### src/rtl/uart_aes_pkg.sv
// Shared definitions for the UART-to-AES receive path.
// Contents:
//   rx_state_e           - receive FSM state encoding
//   DEFAULT_CLKS_PER_BIT - 100 MHz clock / 115200 baud
//   BLOCK_BYTES, BLOCK_W - AES block geometry (16 bytes, 128 bits)
package uart_aes_pkg;

    typedef enum logic [2:0] {
        IDLE      = 3'd0,
        START     = 3'd1,
        DATA      = 3'd2,
        STOP      = 3'd3,
        WAIT_IDLE = 3'd4
    } rx_state_e;

    localparam int DEFAULT_CLKS_PER_BIT = 868;
    localparam int BLOCK_BYTES          = 16;
    localparam int BLOCK_W              = 128;

endpackage

### src/rtl/uart_rx_byte.sv
// 8N1 UART byte receiver: 2-FF synchroniser, bit timer, receive FSM and
// shift register.
// Ports:
//   clk        - system clock, rising edge
//   reset      - synchronous, active-high
//   rx_in      - asynchronous serial line, idle high
//   byte_data  - last byte shifted in (valid while byte_valid is high)
//   byte_valid - one-cycle strobe in the cycle the good stop bit is sampled
//   frame_err  - one-cycle strobe in the cycle a bad stop bit is sampled
//   busy       - registered; high from start-bit acceptance to stop sample
// byte_valid/frame_err are decodes of registered state so the parent can
// register them on the same edge the stop sample is taken.
module uart_rx_byte
    import uart_aes_pkg::*;
#(
    parameter int CLKS_PER_BIT = DEFAULT_CLKS_PER_BIT
) (
    input  logic       clk,
    input  logic       reset,
    input  logic       rx_in,
    output logic [7:0] byte_data,
    output logic       byte_valid,
    output logic       frame_err,
    output logic       busy
);

    localparam int TIMER_W = $clog2(CLKS_PER_BIT);
    localparam logic [TIMER_W-1:0] HALF_LAST = TIMER_W'(CLKS_PER_BIT / 2 - 1);
    localparam logic [TIMER_W-1:0] FULL_LAST = TIMER_W'(CLKS_PER_BIT - 1);

    logic               sync1_r;
    logic               sync2_r;
    logic               rx_s;
    rx_state_e          state_r;
    rx_state_e          state_s;
    logic [TIMER_W-1:0] timer_r;
    logic [TIMER_W-1:0] timer_s;
    logic [2:0]         bit_idx_r;
    logic [2:0]         bit_idx_s;
    logic [7:0]         shift_r;
    logic [7:0]         shift_s;
    logic               busy_r;
    logic               busy_s;
    logic               byte_valid_s;
    logic               frame_err_s;

    assign rx_s = sync2_r;

    // Synchroniser for the asynchronous line; resets to the idle level.
    always_ff @(posedge clk) begin
        if (reset) begin
            sync1_r <= 1'b1;
            sync2_r <= 1'b1;
        end else begin
            sync1_r <= rx_in;
            sync2_r <= sync1_r;
        end
    end

    // FSM, bit timer, bit index, shift register and busy flag registers.
    always_ff @(posedge clk) begin
        if (reset) begin
            state_r   <= IDLE;
            timer_r   <= '0;
            bit_idx_r <= 3'd0;
            shift_r   <= 8'h00;
            busy_r    <= 1'b0;
        end else begin
            state_r   <= state_s;
            timer_r   <= timer_s;
            bit_idx_r <= bit_idx_s;
            shift_r   <= shift_s;
            busy_r    <= busy_s;
        end
    end

    // Next-state logic; the timer restarts at every sample point so each
    // sample lands mid-bit relative to the detected start edge.
    always_comb begin
        state_s      = state_r;
        timer_s      = timer_r + TIMER_W'(1);
        bit_idx_s    = bit_idx_r;
        shift_s      = shift_r;
        busy_s       = busy_r;
        byte_valid_s = 1'b0;
        frame_err_s  = 1'b0;
        case (state_r)
            IDLE: begin
                timer_s = '0;
                if (!rx_s) begin
                    state_s = START;
                end else begin
                    state_s = IDLE;
                end
            end
            START: begin
                if (timer_r == HALF_LAST) begin
                    timer_s = '0;
                    if (rx_s) begin
                        // Glitch shorter than half a bit: silently ignore.
                        state_s = IDLE;
                    end else begin
                        state_s   = DATA;
                        busy_s    = 1'b1;
                        bit_idx_s = 3'd0;
                    end
                end else begin
                    state_s = START;
                end
            end
            DATA: begin
                if (timer_r == FULL_LAST) begin
                    timer_s   = '0;
                    shift_s   = {rx_s, shift_r[7:1]};
                    bit_idx_s = bit_idx_r + 3'd1;
                    if (bit_idx_r == 3'd7) begin
                        state_s = STOP;
                    end else begin
                        state_s = DATA;
                    end
                end else begin
                    state_s = DATA;
                end
            end
            STOP: begin
                if (timer_r == FULL_LAST) begin
                    timer_s = '0;
                    busy_s  = 1'b0;
                    if (rx_s) begin
                        byte_valid_s = 1'b1;
                        state_s      = IDLE;
                    end else begin
                        frame_err_s = 1'b1;
                        state_s     = WAIT_IDLE;
                    end
                end else begin
                    state_s = STOP;
                end
            end
            WAIT_IDLE: begin
                // A held-low line (break) must not be taken as a new start.
                timer_s = '0;
                if (rx_s) begin
                    state_s = IDLE;
                end else begin
                    state_s = WAIT_IDLE;
                end
            end
            default: begin
                state_s = IDLE;
                timer_s = '0;
                busy_s  = 1'b0;
            end
        endcase
    end

    assign byte_data  = shift_r;
    assign byte_valid = byte_valid_s;
    assign frame_err  = frame_err_s;
    assign busy       = busy_r;

endmodule

### src/rtl/uart_rx_block.sv
// UART receiver that packs BYTES_PER_BLOCK consecutive 8N1 bytes into one
// AES block, first byte in the most significant byte.
// Optional feature macro: RX_TIMEOUT_EN (inter-byte idle timeout).
// Ports:
//   clk         - system clock, rising edge
//   reset       - synchronous, active-high; discards any partial block
//   rx_in       - serial line from TOP_TX tx_out, idle high
//   block_out   - last completed block; held until the next one completes
//   block_valid - one-cycle pulse when block_out updates
//   frame_err   - one-cycle pulse on a bad stop bit (partial block dropped)
//   timeout_err - one-cycle pulse on inter-byte timeout (0 without macro)
//   busy        - high from start-bit acceptance until the stop sample
module uart_rx_block
    import uart_aes_pkg::*;
#(
    parameter int CLKS_PER_BIT    = DEFAULT_CLKS_PER_BIT,
    parameter int BYTES_PER_BLOCK = BLOCK_BYTES,
    parameter int TIMEOUT_BITS    = 32
) (
    input  logic                         clk,
    input  logic                         reset,
    input  logic                         rx_in,
    output logic [8*BYTES_PER_BLOCK-1:0] block_out,
    output logic                         block_valid,
    output logic                         frame_err,
    output logic                         timeout_err,
    output logic                         busy
);

    localparam int W     = 8 * BYTES_PER_BLOCK;
    localparam int CNT_W = $clog2(BYTES_PER_BLOCK + 1);
    localparam logic [CNT_W-1:0] LAST_BYTE = CNT_W'(BYTES_PER_BLOCK - 1);

    logic [7:0]       byte_data_s;
    logic             byte_valid_s;
    logic             byte_ferr_s;
    logic             busy_s;
    logic             timeout_hit_s;
    logic [W-1:0]     pack_s;
    logic [CNT_W-1:0] byte_cnt_r;
    logic [W-1:0]     pack_r;
    logic [W-1:0]     block_out_r;
    logic             block_valid_r;
    logic             frame_err_r;
    logic             timeout_err_r;

    uart_rx_byte #(
        .CLKS_PER_BIT(CLKS_PER_BIT)
    ) u_rx_byte (
        .clk       (clk),
        .reset     (reset),
        .rx_in     (rx_in),
        .byte_data (byte_data_s),
        .byte_valid(byte_valid_s),
        .frame_err (byte_ferr_s),
        .busy      (busy_s)
    );

    // Shifting left means byte k ends up at [W-1-8k -: 8] once all are in.
    always_comb begin
        pack_s = (pack_r << 8) | W'(byte_data_s);
    end

`ifdef RX_TIMEOUT_EN
    localparam int TO_LIMIT = TIMEOUT_BITS * CLKS_PER_BIT;
    localparam int TO_W     = $clog2(TO_LIMIT + 1);

    logic [TO_W-1:0] idle_cnt_r;

    // Idle time is measured while no byte is in flight (busy low), which
    // also covers a false start between bytes of a partial block.
    assign timeout_hit_s = !busy_s && (byte_cnt_r != '0) &&
                           (idle_cnt_r == TO_W'(TO_LIMIT - 1));

    // Inter-byte idle counter; cleared by an accepted start or an empty block.
    always_ff @(posedge clk) begin
        if (reset) begin
            idle_cnt_r <= '0;
        end else if (busy_s || (byte_cnt_r == '0) || timeout_hit_s) begin
            idle_cnt_r <= '0;
        end else begin
            idle_cnt_r <= idle_cnt_r + TO_W'(1);
        end
    end
`else
    assign timeout_hit_s = 1'b0;
`endif

    // Byte counter, packing register and registered block/error outputs.
    always_ff @(posedge clk) begin
        if (reset) begin
            byte_cnt_r    <= '0;
            pack_r        <= '0;
            block_out_r   <= '0;
            block_valid_r <= 1'b0;
            frame_err_r   <= 1'b0;
            timeout_err_r <= 1'b0;
        end else begin
            block_valid_r <= 1'b0;
            frame_err_r   <= byte_ferr_s;
            timeout_err_r <= timeout_hit_s;
            if (byte_ferr_s) begin
                byte_cnt_r <= '0;
            end else if (byte_valid_s) begin
                pack_r <= pack_s;
                if (byte_cnt_r == LAST_BYTE) begin
                    byte_cnt_r    <= '0;
                    block_out_r   <= pack_s;
                    block_valid_r <= 1'b1;
                end else begin
                    byte_cnt_r <= byte_cnt_r + CNT_W'(1);
                end
            end else if (timeout_hit_s) begin
                byte_cnt_r <= '0;
            end else begin
                byte_cnt_r <= byte_cnt_r;
            end
        end
    end

    assign block_out   = block_out_r;
    assign block_valid = block_valid_r;
    assign frame_err   = frame_err_r;
    assign timeout_err = timeout_err_r;
    assign busy        = busy_s;

endmodule

### config.mk
export PLATFORM = asap7
export DESIGN_NAME = uart_rx_block
export DESIGN_NICKNAME = d
export VERILOG_FILES = /design/src/rtl/uart_aes_pkg.sv /design/src/rtl/uart_rx_byte.sv /design/src/rtl/uart_rx_block.sv
export SDC_FILE = /design/constraint.sdc
export NUM_CORES = 1
export LEC_CHECK = 0
export BUFFER_PORTS_ARGS = -buffer_cell BUFx2_ASAP7_75t_R
export CORE_UTILIZATION = 25
export CORNER = TC
export DETAILED_ROUTE_END_ITERATION = 7
export PLACE_DENSITY = 0.51
export SLEW_MARGIN = 10
export SYNTH_ARGS = -nofsm -noshare
export SYNTH_HDL_FRONTEND = slang
export SYNTH_HIERARCHICAL = 1
export SYNTH_MINIMUM_KEEP_SIZE = 0
export SYNTH_SLANG_ARGS = --single-unit
### constraint.sdc
# times in ps, capacitances in fF
create_clock -name clk -period 830 [get_ports clk]
set_clock_uncertainty 15 [all_clocks]
set_input_delay 207.5 -clock clk [delete_from_list [all_inputs] [get_ports clk]]
set_output_delay 207.5 -clock clk [all_outputs]
set_load 1 [all_outputs]
==> flow_results.xml, run 1 <==
<?xml version="1.0" encoding="UTF-8"?>
<metrics>
  <group name="outcome">
    <metric name="outcome" unit="">complete, no violations</metric>
  </group>
  <group name="yosys">
    <metric name="synth_area" unit="um^2">171</metric>
    <metric name="synth_area_per_cell" unit="um^2">0.139</metric>
    <metric name="ys_warn_count" unit="">33</metric>
    <metric name="post_synth_top_flop" unit="">DFFHQNx1_ASAP7_75t_R</metric>
    <metric name="synth_cells" unit="">1229</metric>
    <metric name="synth.net_count" unit="">1232</metric>
    <metric name="yosys.cell_types.count" unit="">32</metric>
    <metric name="synth_sequential_area_ratio" unit="">0.480</metric>
    <metric name="ff_latch_count_synth" unit="">282</metric>
    <metric name="postSynth.asyncResetShare" unit="">0</metric>
  </group>
  <group name="sta">
    <metric name="timing.final.max_slew_violations" unit="">0</metric>
    <metric name="rsz0062_at_grt" unit="">false</metric>
    <metric name="holdWs" unit="ps">34.2</metric>
    <metric name="worst_slew_pin_slew" unit="ps">298</metric>
    <metric name="fin_crit_sh" unit="">0.751</metric>
    <metric name="setup-tns-final" unit="ps">0</metric>
    <metric name="final_period_minus_worst_setup_slack" unit="ps">624</metric>
    <metric name="finalHoldViolations" unit="">0</metric>
    <metric name="endpoints_failing_setup" unit="">0</metric>
    <metric name="max_slew_margin" unit="">0.0679</metric>
    <metric name="max_clock_freq" unit="MHz">1600</metric>
  </group>
  <group name="clocking">
    <metric name="post_cts_hold_buffer_count" unit="">0</metric>
    <metric name="cts_buffers" unit="">17</metric>
    <metric name="ctsRootBufferMaster" unit="">BUFx8_ASAP7_75t_R</metric>
    <metric name="tritoncts" unit="">done</metric>
    <metric name="cts.repair_timing.setup_buffer_count" unit="">0</metric>
    <metric name="clock_sink_total" unit="">282</metric>
    <metric name="post_cts_resize_count" unit="">0</metric>
    <metric name="cts_buffer_depth" unit="">3</metric>
    <metric name="htreeDepth" unit="">1</metric>
    <metric name="clkLatencyLatePin" unit="ps">88</metric>
    <metric name="clk_transition_reported_paths" unit="ps">17</metric>
  </group>
  <group name="detailed_routing">
    <metric name="detailroute.via_count" unit="">10800</metric>
    <metric name="detailroute.wirelength.m4" unit="um">225</metric>
    <metric name="drt-vias-per-instance" unit="">7.02</metric>
    <metric name="wl_per_cell" unit="um">2.44</metric>
    <metric name="m2_length" unit="um">1720</metric>
    <metric name="topRoutingLayerUsed" unit="">M5</metric>
    <metric name="drt_first_iter_violations" unit="">321</metric>
    <metric name="route.detailed.drc" unit="">0</metric>
    <metric name="dr_wl_m3" unit="um">1680</metric>
    <metric name="drt-pass1-iter-count" unit="">4</metric>
    <metric name="detailed_route_wl" unit="um">3760</metric>
    <metric name="drtAntennaViolNets" unit="">0</metric>
  </group>
  <group name="hold_path">
    <metric name="min_path_type" unit="">register to register</metric>
    <metric name="holdCritStartpoint" unit="">pack_r[117]$_SDFFE_PP0P_</metric>
    <metric name="min_path_cells" unit="">1</metric>
    <metric name="capture_endpoint_of_the_worst_hold_path" unit="">block_out[125]$_SDFFE_PP0P_</metric>
  </group>
  <group name="critical_path">
    <metric name="end_kind" unit="">register</metric>
    <metric name="r2r_cells" unit="">11</metric>
    <metric name="crit-reg2reg-capture" unit="">pack_r[68]$_SDFFE_PP0P_</metric>
    <metric name="worst_setup_path_start_kind" unit="">register</metric>
    <metric name="r2r_slack" unit="ps">206</metric>
    <metric name="critical_path.max_fanout" unit="">53</metric>
    <metric name="critPathRequiredTime" unit="ps">892</metric>
    <metric name="arrival" unit="ps">686</metric>
    <metric name="reg2reg_from" unit="">u_rx_byte/timer_r[2]$_SDFF_PP0_</metric>
    <metric name="path_class" unit="">register to register</metric>
  </group>
  <group name="layout">
    <metric name="layout-drive-gt1-share" unit="">0.361</metric>
    <metric name="multi_input_area" unit="um^2">69.4</metric>
    <metric name="n_antenna_cell" unit="">0</metric>
    <metric name="finalNetCount" unit="">1289</metric>
    <metric name="area_delta_synth_final" unit="%">9.16</metric>
    <metric name="fill_cells" unit="">3012</metric>
    <metric name="seqCellArea" unit="um^2">82.2</metric>
  </group>
  <group name="power">
    <metric name="cellPowerDensity" unit="nW/um^2">3840</metric>
    <metric name="p_leak" unit="nW">180</metric>
    <metric name="vdd.ir_drop.worst" unit="mV">1.30</metric>
    <metric name="power" unit="mW">0.718</metric>
  </group>
  <group name="placed_design">
    <metric name="io_buffer_count" unit="">133</metric>
    <metric name="dpl.hpwl" unit="um">2390</metric>
    <metric name="final_weighted_congestion_in_routability_driven_placement" unit="">0.534</metric>
  </group>
  <group name="global_routing">
    <metric name="grt_first_pass_wirelength" unit="um">5690</metric>
    <metric name="grt_start_max_net_pins" unit="">132</metric>
    <metric name="grt.overflow.total" unit="">0</metric>
    <metric name="grt_util_all_layers" unit="">0.0554</metric>
    <metric name="grt_pass1_vias" unit="">9771</metric>
  </group>
  <group name="die">
    <metric name="die_width" unit="um">28.2</metric>
    <metric name="die_height" unit="um">28.2</metric>
    <metric name="die-area" unit="um^2">794</metric>
    <metric name="placeable_area" unit="um^2">677</metric>
    <metric name="io_pins" unit="">135</metric>
    <metric name="initial_utilization" unit="">0.253</metric>
    <metric name="number_of_cell_rows" unit="">96</metric>
  </group>
  <group name="flow_run">
    <metric name="drv.max_cap_violation_count" unit="">0</metric>
  </group>
</metrics>
sequential cells by signal, indices dropped and copies added, names as in the netlist, 3 cells and up:
register and count:
block_out 128, u_rx_byte/timer_r 10, u_rx_byte/byte_data 8, u_rx_byte/state_r 3, byte_cnt_r 5, u_rx_byte/bit_idx_r 3, pack_r 120
stage by stage:
step / instances / cell area [um^2] / worst slack, ps / utilization
2_1_floorplan: 1229 / 171 / 409 / -
3_3_place_gp: 1508 / 180 / 246 / 0.266
3_5_place_dp: 1508 / 180 / 238 / 0.266
4_1_cts: 1538 / 187 / 235 / 0.276
5_1_grt: 1538 / 187 / 186 / 0.276
6_report: 1538 / 187 / 206 / 0.276
worst max path at each step:
| stage | start | endpoint | slack (ps) | cells past startpoint |
|---|---|---|---|---|
| floorplan | u_rx_byte/timer_r[2]$_SDFF_PP0_ | block_out[108]$_SDFFE_PP0P_ | 409 | 12 |
| global placement | u_rx_byte/timer_r[2]$_SDFF_PP0_ | pack_r[36]$_SDFFE_PP0P_ | 246 | 10 |
| detailed placement | u_rx_byte/timer_r[2]$_SDFF_PP0_ | pack_r[36]$_SDFFE_PP0P_ | 238 | 10 |
| CTS | u_rx_byte/timer_r[2]$_SDFF_PP0_ | pack_r[39]$_SDFFE_PP0P_ | 235 | 11 |
| global route | u_rx_byte/timer_r[2]$_SDFF_PP0_ | pack_r[65]$_SDFFE_PP0P_ | 186 | 11 |
| finish | u_rx_byte/timer_r[2]$_SDFF_PP0_ | pack_r[68]$_SDFFE_PP0P_ | 206 | 11 |
Yosys cell counts, types with 4 or more instances:
master	number	area (um^2)
DFFHQNx1_ASAP7_75t_R	282	82.2
INVx1_ASAP7_75t_R	237	10.4
OA211x2_ASAP7_75t_R	154	18.0
OA21x2_ASAP7_75t_R	111	11.3
AOI211x1_ASAP7_75t_R	106	18.5
NAND2x1_ASAP7_75t_R	86	7.52
OR3x1_ASAP7_75t_R	82	7.17
BUFx2_ASAP7_75t_R	75	5.47
BUFx6f_ASAP7_75t_R	16	2.33
AND2x2_ASAP7_75t_R	14	1.22
AND3x1_ASAP7_75t_R	10	0.875
BUFx4f_ASAP7_75t_R	9	1.05
NOR2x1_ASAP7_75t_R	7	0.612
BUFx3_ASAP7_75t_R	5	0.437
OAI21x1_ASAP7_75t_R	4	0.467
OR2x2_ASAP7_75t_R	4	0.350
XOR2x2_ASAP7_75t_R	4	0.642
layer usage:
metal  track usage  vias up
M1               -     4230
M2           0.143     6067
M3           0.101      393
M4          0.0147      103
M5          0.0130        0
M6               0        0
M7               0        -
critical path, cell delays in order (launching register included):
cell                  delay [ps]
DFFHQNx1_ASAP7_75t_R          67
NAND2x1_ASAP7_75t_R           18
OR5x1_ASAP7_75t_R             55
OR2x2_ASAP7_75t_R             33
NOR2x1_ASAP7_75t_R            15
AND2x2_ASAP7_75t_R            21
BUFx3_ASAP7_75t_R             58
INVx1_ASAP7_75t_R             36
NAND2x1_ASAP7_75t_R          115
BUFx6f_ASAP7_75t_R            56
NAND2x1_ASAP7_75t_R           19
OA211x2_ASAP7_75t_R           42
final cells by class:
class | instances | share of cell area
clock buffers | 27 | 0.0343
clock inverters | 3 | 0.00304
inverters | 238 | 0.0559
multi-input cells | 603 | 0.371
flip-flops and latches | 282 | 0.439
well taps | 241 | 0.0376
tie cells | 1 | 0.000234
repair buffers | 143 | 0.0585
power breakdown:
group          internal [mW]  switching, mW
clock network          0.162          0.144
registers              0.403       0.000447
logic                0.00130        0.00755
placed cells by master, fill, tap and decap left out, types with 6 or more instances in the layout:
cell,Yosys,layout
DFFHQNx1_ASAP7_75t_R,282,282
INVx1_ASAP7_75t_R,237,236
OA211x2_ASAP7_75t_R,154,154
BUFx2_ASAP7_75t_R,75,138
OA21x2_ASAP7_75t_R,111,111
AOI211x1_ASAP7_75t_R,106,106
NAND2x1_ASAP7_75t_R,86,86
OR3x1_ASAP7_75t_R,82,82
AND2x2_ASAP7_75t_R,14,14
BUFx16f_ASAP7_75t_R,0,14
AND3x1_ASAP7_75t_R,10,10
NOR2x1_ASAP7_75t_R,7,7
BUFx6f_ASAP7_75t_R,16,6
cell families (layout without fill, tap and decap cells):
family	count (synthesis)	after routing	share of synthesized area
AOI/OAI and AO/OA	382	382	0.286
xor gates and xnor gates	7	7	0.00655
buffers and inverters	343	411	0.115
DFF	282	282	0.480
other	1	1	0.000255
and+or+nand+nor	214	214	0.112
(Power assumes the default switching activity.)
==> run 2: changes to the inputs <==
- PLACE_DENSITY: 0.51 -> 0.52
- clock period: 830 -> 520 ps (I/O delays scaled with it)
==> flow_results.xml, run 2 (synthesis results as in run 1) <==
<?xml version="1.0" encoding="UTF-8"?>
<metrics>
  <group name="outcome">
    <metric name="outcome" unit="">finished, violations left</metric>
    <metric name="failed_checks" unit="">setup timing</metric>
  </group>
  <group name="power">
    <metric name="share_seq_of_total_power" unit="">0.560</metric>
    <metric name="sw_frac_of_total" unit="">0.209</metric>
    <metric name="cellInternalPower" unit="mW">0.911</metric>
    <metric name="power_switching" unit="mW">0.240</metric>
    <metric name="p_leak" unit="nW">183</metric>
    <metric name="p_clk_frac" unit="">0.427</metric>
    <metric name="cellPowerDensity" unit="nW/um^2">6120</metric>
    <metric name="comb_power_share" unit="">0.013</metric>
    <metric name="power" unit="mW">1.15</metric>
    <metric name="vdd.ir_drop.worst" unit="mV">2.23</metric>
  </group>
  <group name="critical_path">
    <metric name="arrival" unit="ps">615</metric>
    <metric name="critPathRequiredTime" unit="ps">581</metric>
    <metric name="cpMaxStageDelayCell" unit="">OA211x2_ASAP7_75t_R</metric>
    <metric name="crit-reg2reg-capture" unit="">block_out[62]$_SDFFE_PP0P_</metric>
    <metric name="path_class" unit="">register to register</metric>
    <metric name="critical_path.startpoint" unit="">u_rx_byte/timer_r[2]$_SDFF_PP0_</metric>
    <metric name="worst_setup_path_start_kind" unit="">register</metric>
    <metric name="crit_buf_inv" unit="">1</metric>
    <metric name="r2r_slack" unit="ps">-34</metric>
    <metric name="critical_path.max_fanout" unit="">85</metric>
    <metric name="end_kind" unit="">register</metric>
    <metric name="critPathTopFamily" unit="">simple AND/OR/NAND/NOR gates</metric>
    <metric name="critical_path.cell_chain" unit="">NAND2x1 &gt; OR5x1 &gt; OR2x2 &gt; NOR2x1 &gt; AND2x2 &gt; OR3x1 &gt; NOR2x1 &gt; BUFx24 &gt; OA211x2</metric>
    <metric name="slowest_delay" unit="ps">86</metric>
    <metric name="r2r_cells" unit="">9</metric>
    <metric name="critPathMostFrequentCell" unit="">NOR2x1_ASAP7_75t_R</metric>
    <metric name="reg2reg_from" unit="">u_rx_byte/timer_r[2]$_SDFF_PP0_</metric>
  </group>
  <group name="sta">
    <metric name="max_slew_margin" unit="">0.0177</metric>
    <metric name="max_clock_freq" unit="MHz">1800</metric>
    <metric name="fin_crit_sh" unit="">1.07</metric>
    <metric name="holdWs" unit="ps">32.6</metric>
    <metric name="endpoints_failing_setup" unit="">41</metric>
    <metric name="rsz0062_at_grt" unit="">false</metric>
    <metric name="layout_setup_ws" unit="ps">-34.2</metric>
    <metric name="timing.final.max_slew_violations" unit="">0</metric>
    <metric name="final_period_minus_worst_setup_slack" unit="ps">554</metric>
    <metric name="worst_slew_pin_slew" unit="ps">314</metric>
    <metric name="setup-tns-final" unit="ps">-829</metric>
    <metric name="finalHoldViolations" unit="">0</metric>
  </group>
  <group name="detailed_routing">
    <metric name="drt_first_iter_violations" unit="">342</metric>
    <metric name="drt-pass1-iter-count" unit="">4</metric>
    <metric name="drtAntennaViolNets" unit="">0</metric>
    <metric name="detailroute.via_count" unit="">10800</metric>
    <metric name="detailed_route_wl" unit="um">3730</metric>
    <metric name="drt-vias-per-instance" unit="">7.01</metric>
    <metric name="route.detailed.drc" unit="">0</metric>
    <metric name="wl_per_cell" unit="um">2.41</metric>
  </group>
  <group name="placed_design">
    <metric name="dp_cells" unit="">1514</metric>
    <metric name="dp_slack" unit="ps">67.1</metric>
    <metric name="final_weighted_congestion_in_routability_driven_placement" unit="">0.529</metric>
    <metric name="io_buffer_count" unit="">133</metric>
    <metric name="placedInstanceArea" unit="um^2">181</metric>
    <metric name="dpl.hpwl" unit="um">2400</metric>
  </group>
  <group name="clocking">
    <metric name="ctsRootBufferMaster" unit="">BUFx8_ASAP7_75t_R</metric>
    <metric name="tritoncts" unit="">done</metric>
    <metric name="clock_sink_total" unit="">282</metric>
    <metric name="cts_buffer_depth" unit="">3</metric>
    <metric name="post_cts_resize_count" unit="">0</metric>
    <metric name="htreeDepth" unit="">1</metric>
    <metric name="cts.repair_timing.setup_buffer_count" unit="">0</metric>
    <metric name="post_cts_hold_buffer_count" unit="">0</metric>
    <metric name="cts_buffers" unit="">17</metric>
    <metric name="clk_transition_reported_paths" unit="ps">16</metric>
    <metric name="clkLatencyLatePin" unit="ps">88</metric>
  </group>
  <group name="layout">
    <metric name="layout.cell_area.non_filler" unit="um^2">188</metric>
    <metric name="area_delta_synth_final" unit="%">9.67</metric>
    <metric name="mostFrequentLayoutCell" unit="">DFFHQNx1_ASAP7_75t_R</metric>
    <metric name="multi_input_area" unit="um^2">69.4</metric>
    <metric name="postLayoutCoreUtil" unit="">0.278</metric>
    <metric name="final-instance-count-excl-fill" unit="">1543</metric>
    <metric name="n_antenna_cell" unit="">0</metric>
    <metric name="finalNetCount" unit="">1295</metric>
    <metric name="layout-drive-gt1-share" unit="">0.363</metric>
    <metric name="fill_cells" unit="">3053</metric>
    <metric name="seqCellArea" unit="um^2">82.2</metric>
    <metric name="final_cell_mix" unit="">DFFHQNx1_ASAP7_75t_R, INVx1_ASAP7_75t_R, OA211x2_ASAP7_75t_R</metric>
    <metric name="largest_register_ff_count" unit="">128</metric>
  </group>
  <group name="global_routing">
    <metric name="gr-usage-m3" unit="">0.106</metric>
    <metric name="grt_first_pass_wirelength" unit="um">5670</metric>
    <metric name="use_m2" unit="">0.141</metric>
    <metric name="grt_pass1_vias" unit="">9912</metric>
    <metric name="layer_with_the_highest_usage_after_global_routing" unit="">M2</metric>
    <metric name="grt_util_all_layers" unit="">0.0551</metric>
    <metric name="grt.overflow.total" unit="">0</metric>
    <metric name="grt_start_max_net_pins" unit="">86</metric>
    <metric name="globalRoutem4Util" unit="">0.0109</metric>
  </group>
  <group name="die">
    <metric name="io_pins" unit="">135</metric>
    <metric name="placeable_area" unit="um^2">677</metric>
    <metric name="number_of_cell_rows" unit="">96</metric>
    <metric name="die-area" unit="um^2">794</metric>
    <metric name="die_height" unit="um">28.2</metric>
    <metric name="initial_utilization" unit="">0.253</metric>
    <metric name="die_width" unit="um">28.2</metric>
  </group>
  <group name="flow_run">
    <metric name="drv.max_cap_violation_count" unit="">0</metric>
  </group>
  <group name="hold_path">
    <metric name="min_path_type" unit="">register to register</metric>
    <metric name="capture_endpoint_of_the_worst_hold_path" unit="">u_rx_byte/rx_s$_SDFF_PP1_</metric>
    <metric name="holdCritStartpoint" unit="">u_rx_byte/sync1_r$_SDFF_PP1_</metric>
    <metric name="min_path_cells" unit="">1</metric>
  </group>
</metrics>
-- run 2: layout make-up --
type / count / share of cell area
inverters: 238 / 0.0557
clock buffers: 27 / 0.0351
repair buffers: 149 / 0.0638
multi-input cells: 603 / 0.369
flip-flops and latches: 282 / 0.437
tie cells: 1 / 0.000233
clock inverters: 2 / 0.00116
well taps: 241 / 0.0374
-- run 2: worst max path at each step --
stage          cells past startpoint  slack (ps)                     endpoint
3_3_place_gp                      10          70   byte_cnt_r[3]$_SDFFE_PP0P_
6_report                           9         -34   block_out[62]$_SDFFE_PP0P_
2_1_floorplan                     12          99  block_out[108]$_SDFFE_PP0P_
3_5_place_dp                      10          67   byte_cnt_r[3]$_SDFFE_PP0P_
4_1_cts                           10          56   block_out[21]$_SDFFE_PP0P_
5_1_grt                           10          12     pack_r[116]$_SDFFE_PP0P_
-- run 2: power by group through the flow --
stage / Sequential, mW / Combinational (mW) / Clock, mW
2_1_floorplan: 0.666 / 0.0141 / 0
6_report: 0.644 / 0.0151 / 0.492
5_1_grt: 0.643 / 0.0160 / 0.516
3_5_place_dp: 0.666 / 0.0153 / 0
3_3_place_gp: 0.666 / 0.0153 / 0
4_1_cts: 0.645 / 0.0153 / 0.500
-- run 2: metal layers --
layer	share of wire	wire length (um)
M7	0	0
M6	0	0
M5	0.029	107
M4	0.048	177
M3	0.46	1720
M2	0.46	1720
==> run 3: changes to the inputs <==
- PLACE_DENSITY: 0.52 -> not set
- PLACE_DENSITY_LB_ADDON: not set -> 0.25
- clock period: 520 -> 620 ps (I/O delays scaled with it)
==> flow_results.xml, run 3 (synthesis results as in run 1) <==
<?xml version="1.0" encoding="UTF-8"?>
<metrics>
  <group name="layout">
    <metric name="area_delta_synth_final" unit="%">10.6</metric>
    <metric name="layout-drive-gt1-share" unit="">0.364</metric>
    <metric name="largest_register_ff_count" unit="">128</metric>
    <metric name="finalNetCount" unit="">1295</metric>
    <metric name="mostFrequentLayoutCell" unit="">DFFHQNx1_ASAP7_75t_R</metric>
    <metric name="fill_cells" unit="">3087</metric>
    <metric name="postLayoutCoreUtil" unit="">0.280</metric>
    <metric name="layout.cell_area.non_filler" unit="um^2">190</metric>
    <metric name="final_cell_mix" unit="">DFFHQNx1_ASAP7_75t_R, INVx1_ASAP7_75t_R, OA211x2_ASAP7_75t_R</metric>
    <metric name="n_antenna_cell" unit="">0</metric>
    <metric name="final-instance-count-excl-fill" unit="">1545</metric>
  </group>
  <group name="clocking">
    <metric name="cts.repair_timing.setup_buffer_count" unit="">0</metric>
    <metric name="ctsRootBufferMaster" unit="">BUFx8_ASAP7_75t_R</metric>
    <metric name="clkLatencyLatePin" unit="ps">91</metric>
    <metric name="clk_transition_reported_paths" unit="ps">17</metric>
    <metric name="htreeDepth" unit="">1</metric>
    <metric name="post_cts_hold_buffer_count" unit="">0</metric>
    <metric name="cts_buffer_depth" unit="">3</metric>
    <metric name="tritoncts" unit="">done</metric>
    <metric name="cts_buffers" unit="">18</metric>
    <metric name="post_cts_resize_count" unit="">0</metric>
    <metric name="clock_sink_total" unit="">282</metric>
  </group>
  <group name="critical_path">
    <metric name="arrival" unit="ps">576</metric>
    <metric name="critical_path.startpoint" unit="">u_rx_byte/timer_r[3]$_SDFF_PP0_</metric>
    <metric name="critPathRequiredTime" unit="ps">684</metric>
    <metric name="critical_path.cell_chain" unit="">NAND2x1 &gt; OR5x1 &gt; OR2x2 &gt; NOR2x1 &gt; AND2x2 &gt; OR3x1 &gt; NOR2x1 &gt; BUFx10 &gt; OA211x2</metric>
    <metric name="reg2reg_from" unit="">u_rx_byte/timer_r[3]$_SDFF_PP0_</metric>
    <metric name="slowest_delay" unit="ps">75</metric>
    <metric name="critPathMostFrequentCell" unit="">NOR2x1_ASAP7_75t_R</metric>
    <metric name="worst_setup_path_start_kind" unit="">register</metric>
    <metric name="critical_path.max_fanout" unit="">93</metric>
    <metric name="path_class" unit="">register to register</metric>
    <metric name="end_kind" unit="">register</metric>
    <metric name="cpMaxStageDelayCell" unit="">OA211x2_ASAP7_75t_R</metric>
  </group>
  <group name="detailed_routing">
    <metric name="detailed_route_wl" unit="um">3700</metric>
    <metric name="route.detailed.drc" unit="">0</metric>
    <metric name="detailroute.via_count" unit="">10500</metric>
    <metric name="drtAntennaViolNets" unit="">0</metric>
    <metric name="wl_per_cell" unit="um">2.40</metric>
    <metric name="drt_first_iter_violations" unit="">281</metric>
    <metric name="drt-vias-per-instance" unit="">6.82</metric>
    <metric name="drt-pass1-iter-count" unit="">4</metric>
  </group>
  <group name="sta">
    <metric name="fin_crit_sh" unit="">0.826</metric>
    <metric name="setup-tns-final" unit="ps">0</metric>
    <metric name="timing.final.max_slew_violations" unit="">0</metric>
    <metric name="endpoints_failing_setup" unit="">0</metric>
    <metric name="max_slew_margin" unit="">0.289</metric>
    <metric name="worst_slew_pin_slew" unit="ps">228</metric>
    <metric name="final_period_minus_worst_setup_slack" unit="ps">512</metric>
    <metric name="finalHoldViolations" unit="">0</metric>
    <metric name="max_clock_freq" unit="MHz">1950</metric>
    <metric name="layout_setup_ws" unit="ps">108</metric>
    <metric name="rsz0062_at_grt" unit="">false</metric>
    <metric name="holdWs" unit="ps">35.1</metric>
  </group>
  <group name="die">
    <metric name="die_width" unit="um">28.2</metric>
    <metric name="die-area" unit="um^2">794</metric>
    <metric name="placeable_area" unit="um^2">677</metric>
    <metric name="die_height" unit="um">28.2</metric>
    <metric name="initial_utilization" unit="">0.253</metric>
    <metric name="io_pins" unit="">135</metric>
    <metric name="number_of_cell_rows" unit="">96</metric>
  </group>
  <group name="placed_design">
    <metric name="io_buffer_count" unit="">133</metric>
    <metric name="placedInstanceArea" unit="um^2">181</metric>
    <metric name="dp_slack" unit="ps">113</metric>
    <metric name="dp_cells" unit="">1513</metric>
    <metric name="dpl.hpwl" unit="um">2410</metric>
    <metric name="final_weighted_congestion_in_routability_driven_placement" unit="">0.526</metric>
  </group>
  <group name="power">
    <metric name="power" unit="mW">1.03</metric>
    <metric name="cellPowerDensity" unit="nW/um^2">5440</metric>
    <metric name="p_leak" unit="nW">184</metric>
    <metric name="power_switching" unit="mW">0.216</metric>
    <metric name="share_seq_of_total_power" unit="">0.524</metric>
    <metric name="comb_power_share" unit="">0.012</metric>
    <metric name="vdd.ir_drop.worst" unit="mV">2.10</metric>
    <metric name="sw_frac_of_total" unit="">0.209</metric>
    <metric name="cellInternalPower" unit="mW">0.815</metric>
    <metric name="p_clk_frac" unit="">0.464</metric>
  </group>
  <group name="global_routing">
    <metric name="grt_first_pass_wirelength" unit="um">5700</metric>
    <metric name="grt_start_max_net_pins" unit="">96</metric>
    <metric name="grt.overflow.total" unit="">0</metric>
    <metric name="grt_util_all_layers" unit="">0.0553</metric>
    <metric name="grt_pass1_vias" unit="">9980</metric>
  </group>
  <group name="outcome">
    <metric name="outcome" unit="">complete, no violations</metric>
  </group>
  <group name="hold_path">
    <metric name="min_path_type" unit="">register to register</metric>
    <metric name="holdCritStartpoint" unit="">u_rx_byte/sync1_r$_SDFF_PP1_</metric>
  </group>
  <group name="flow_run">
    <metric name="drv.max_cap_violation_count" unit="">0</metric>
  </group>
</metrics>
==> run 3: cell types whose count changed in the layout (fill, tap and decap cells not counted), sizes merged <==
cell / before / now
CKINVDC: 0 / 2
BUF: 176 / 175
INV: 240 / 241
==> run 3: critical path: cells and delay by family, from the launching register on <==
kind	cells	cell delay [ps]
AOI/OAI and AO/OA	1	75
buffers and inverters	1	35
DFF	1	66
and+or+nand+nor	7	238
==> run 3: routing by layer <==
| metal | share of wire | track usage | up-vias | routed length (um) |
|---|---|---|---|---|
| M1 | - | - | 4243 | - |
| M2 | 0.46 | 0.138 | 5840 | 1700 |
| M3 | 0.47 | 0.108 | 356 | 1730 |
| M4 | 0.049 | 0.0117 | 94 | 180 |
| M5 | 0.026 | 0.0117 | 0 | 96 |
| M6 | 0 | 0 | 0 | 0 |
| M7 | 0 | 0 | - | 0 |
==> run 3: path summary, 6_finish.rpt <==
path	to	slack (ps)	depth (start not counted)
hold reg to reg	u_rx_byte/rx_s$_SDFF_PP1_	35	1
setup reg to reg	block_out[3]$_SDFFE_PP0P_	108	9
hold / removal	u_rx_byte/rx_s$_SDFF_PP1_	35	1
setup / recovery	block_out[3]$_SDFFE_PP0P_	108	9
==> run 3: layout make-up <==
| type | instances | area, um^2 | area share |
|---|---|---|---|
| sequential | 282 | 82.2 | 0.434 |
| multi-input combinational | 603 | 69.4 | 0.366 |
| timing repair buffer | 148 | 11.6 | 0.0610 |
| inverter | 238 | 10.5 | 0.0552 |
| clock buffer | 27 | 7.79 | 0.0411 |
| tap | 241 | 7.03 | 0.0371 |
| clock inverter | 5 | 1.01 | 0.00531 |
| tie | 1 | 0.0437 | 0.000231 |
==> run 3: power by group through the flow <==
stage               Clock [mW]  Sequential (mW)  Combinational, mW
floorplan                    0            0.559             0.0119
global placement             0            0.559             0.0127
detailed placement           0            0.559             0.0126
CTS                      0.486            0.541             0.0126
global route             0.502            0.539             0.0132
finish                   0.478            0.540             0.0123
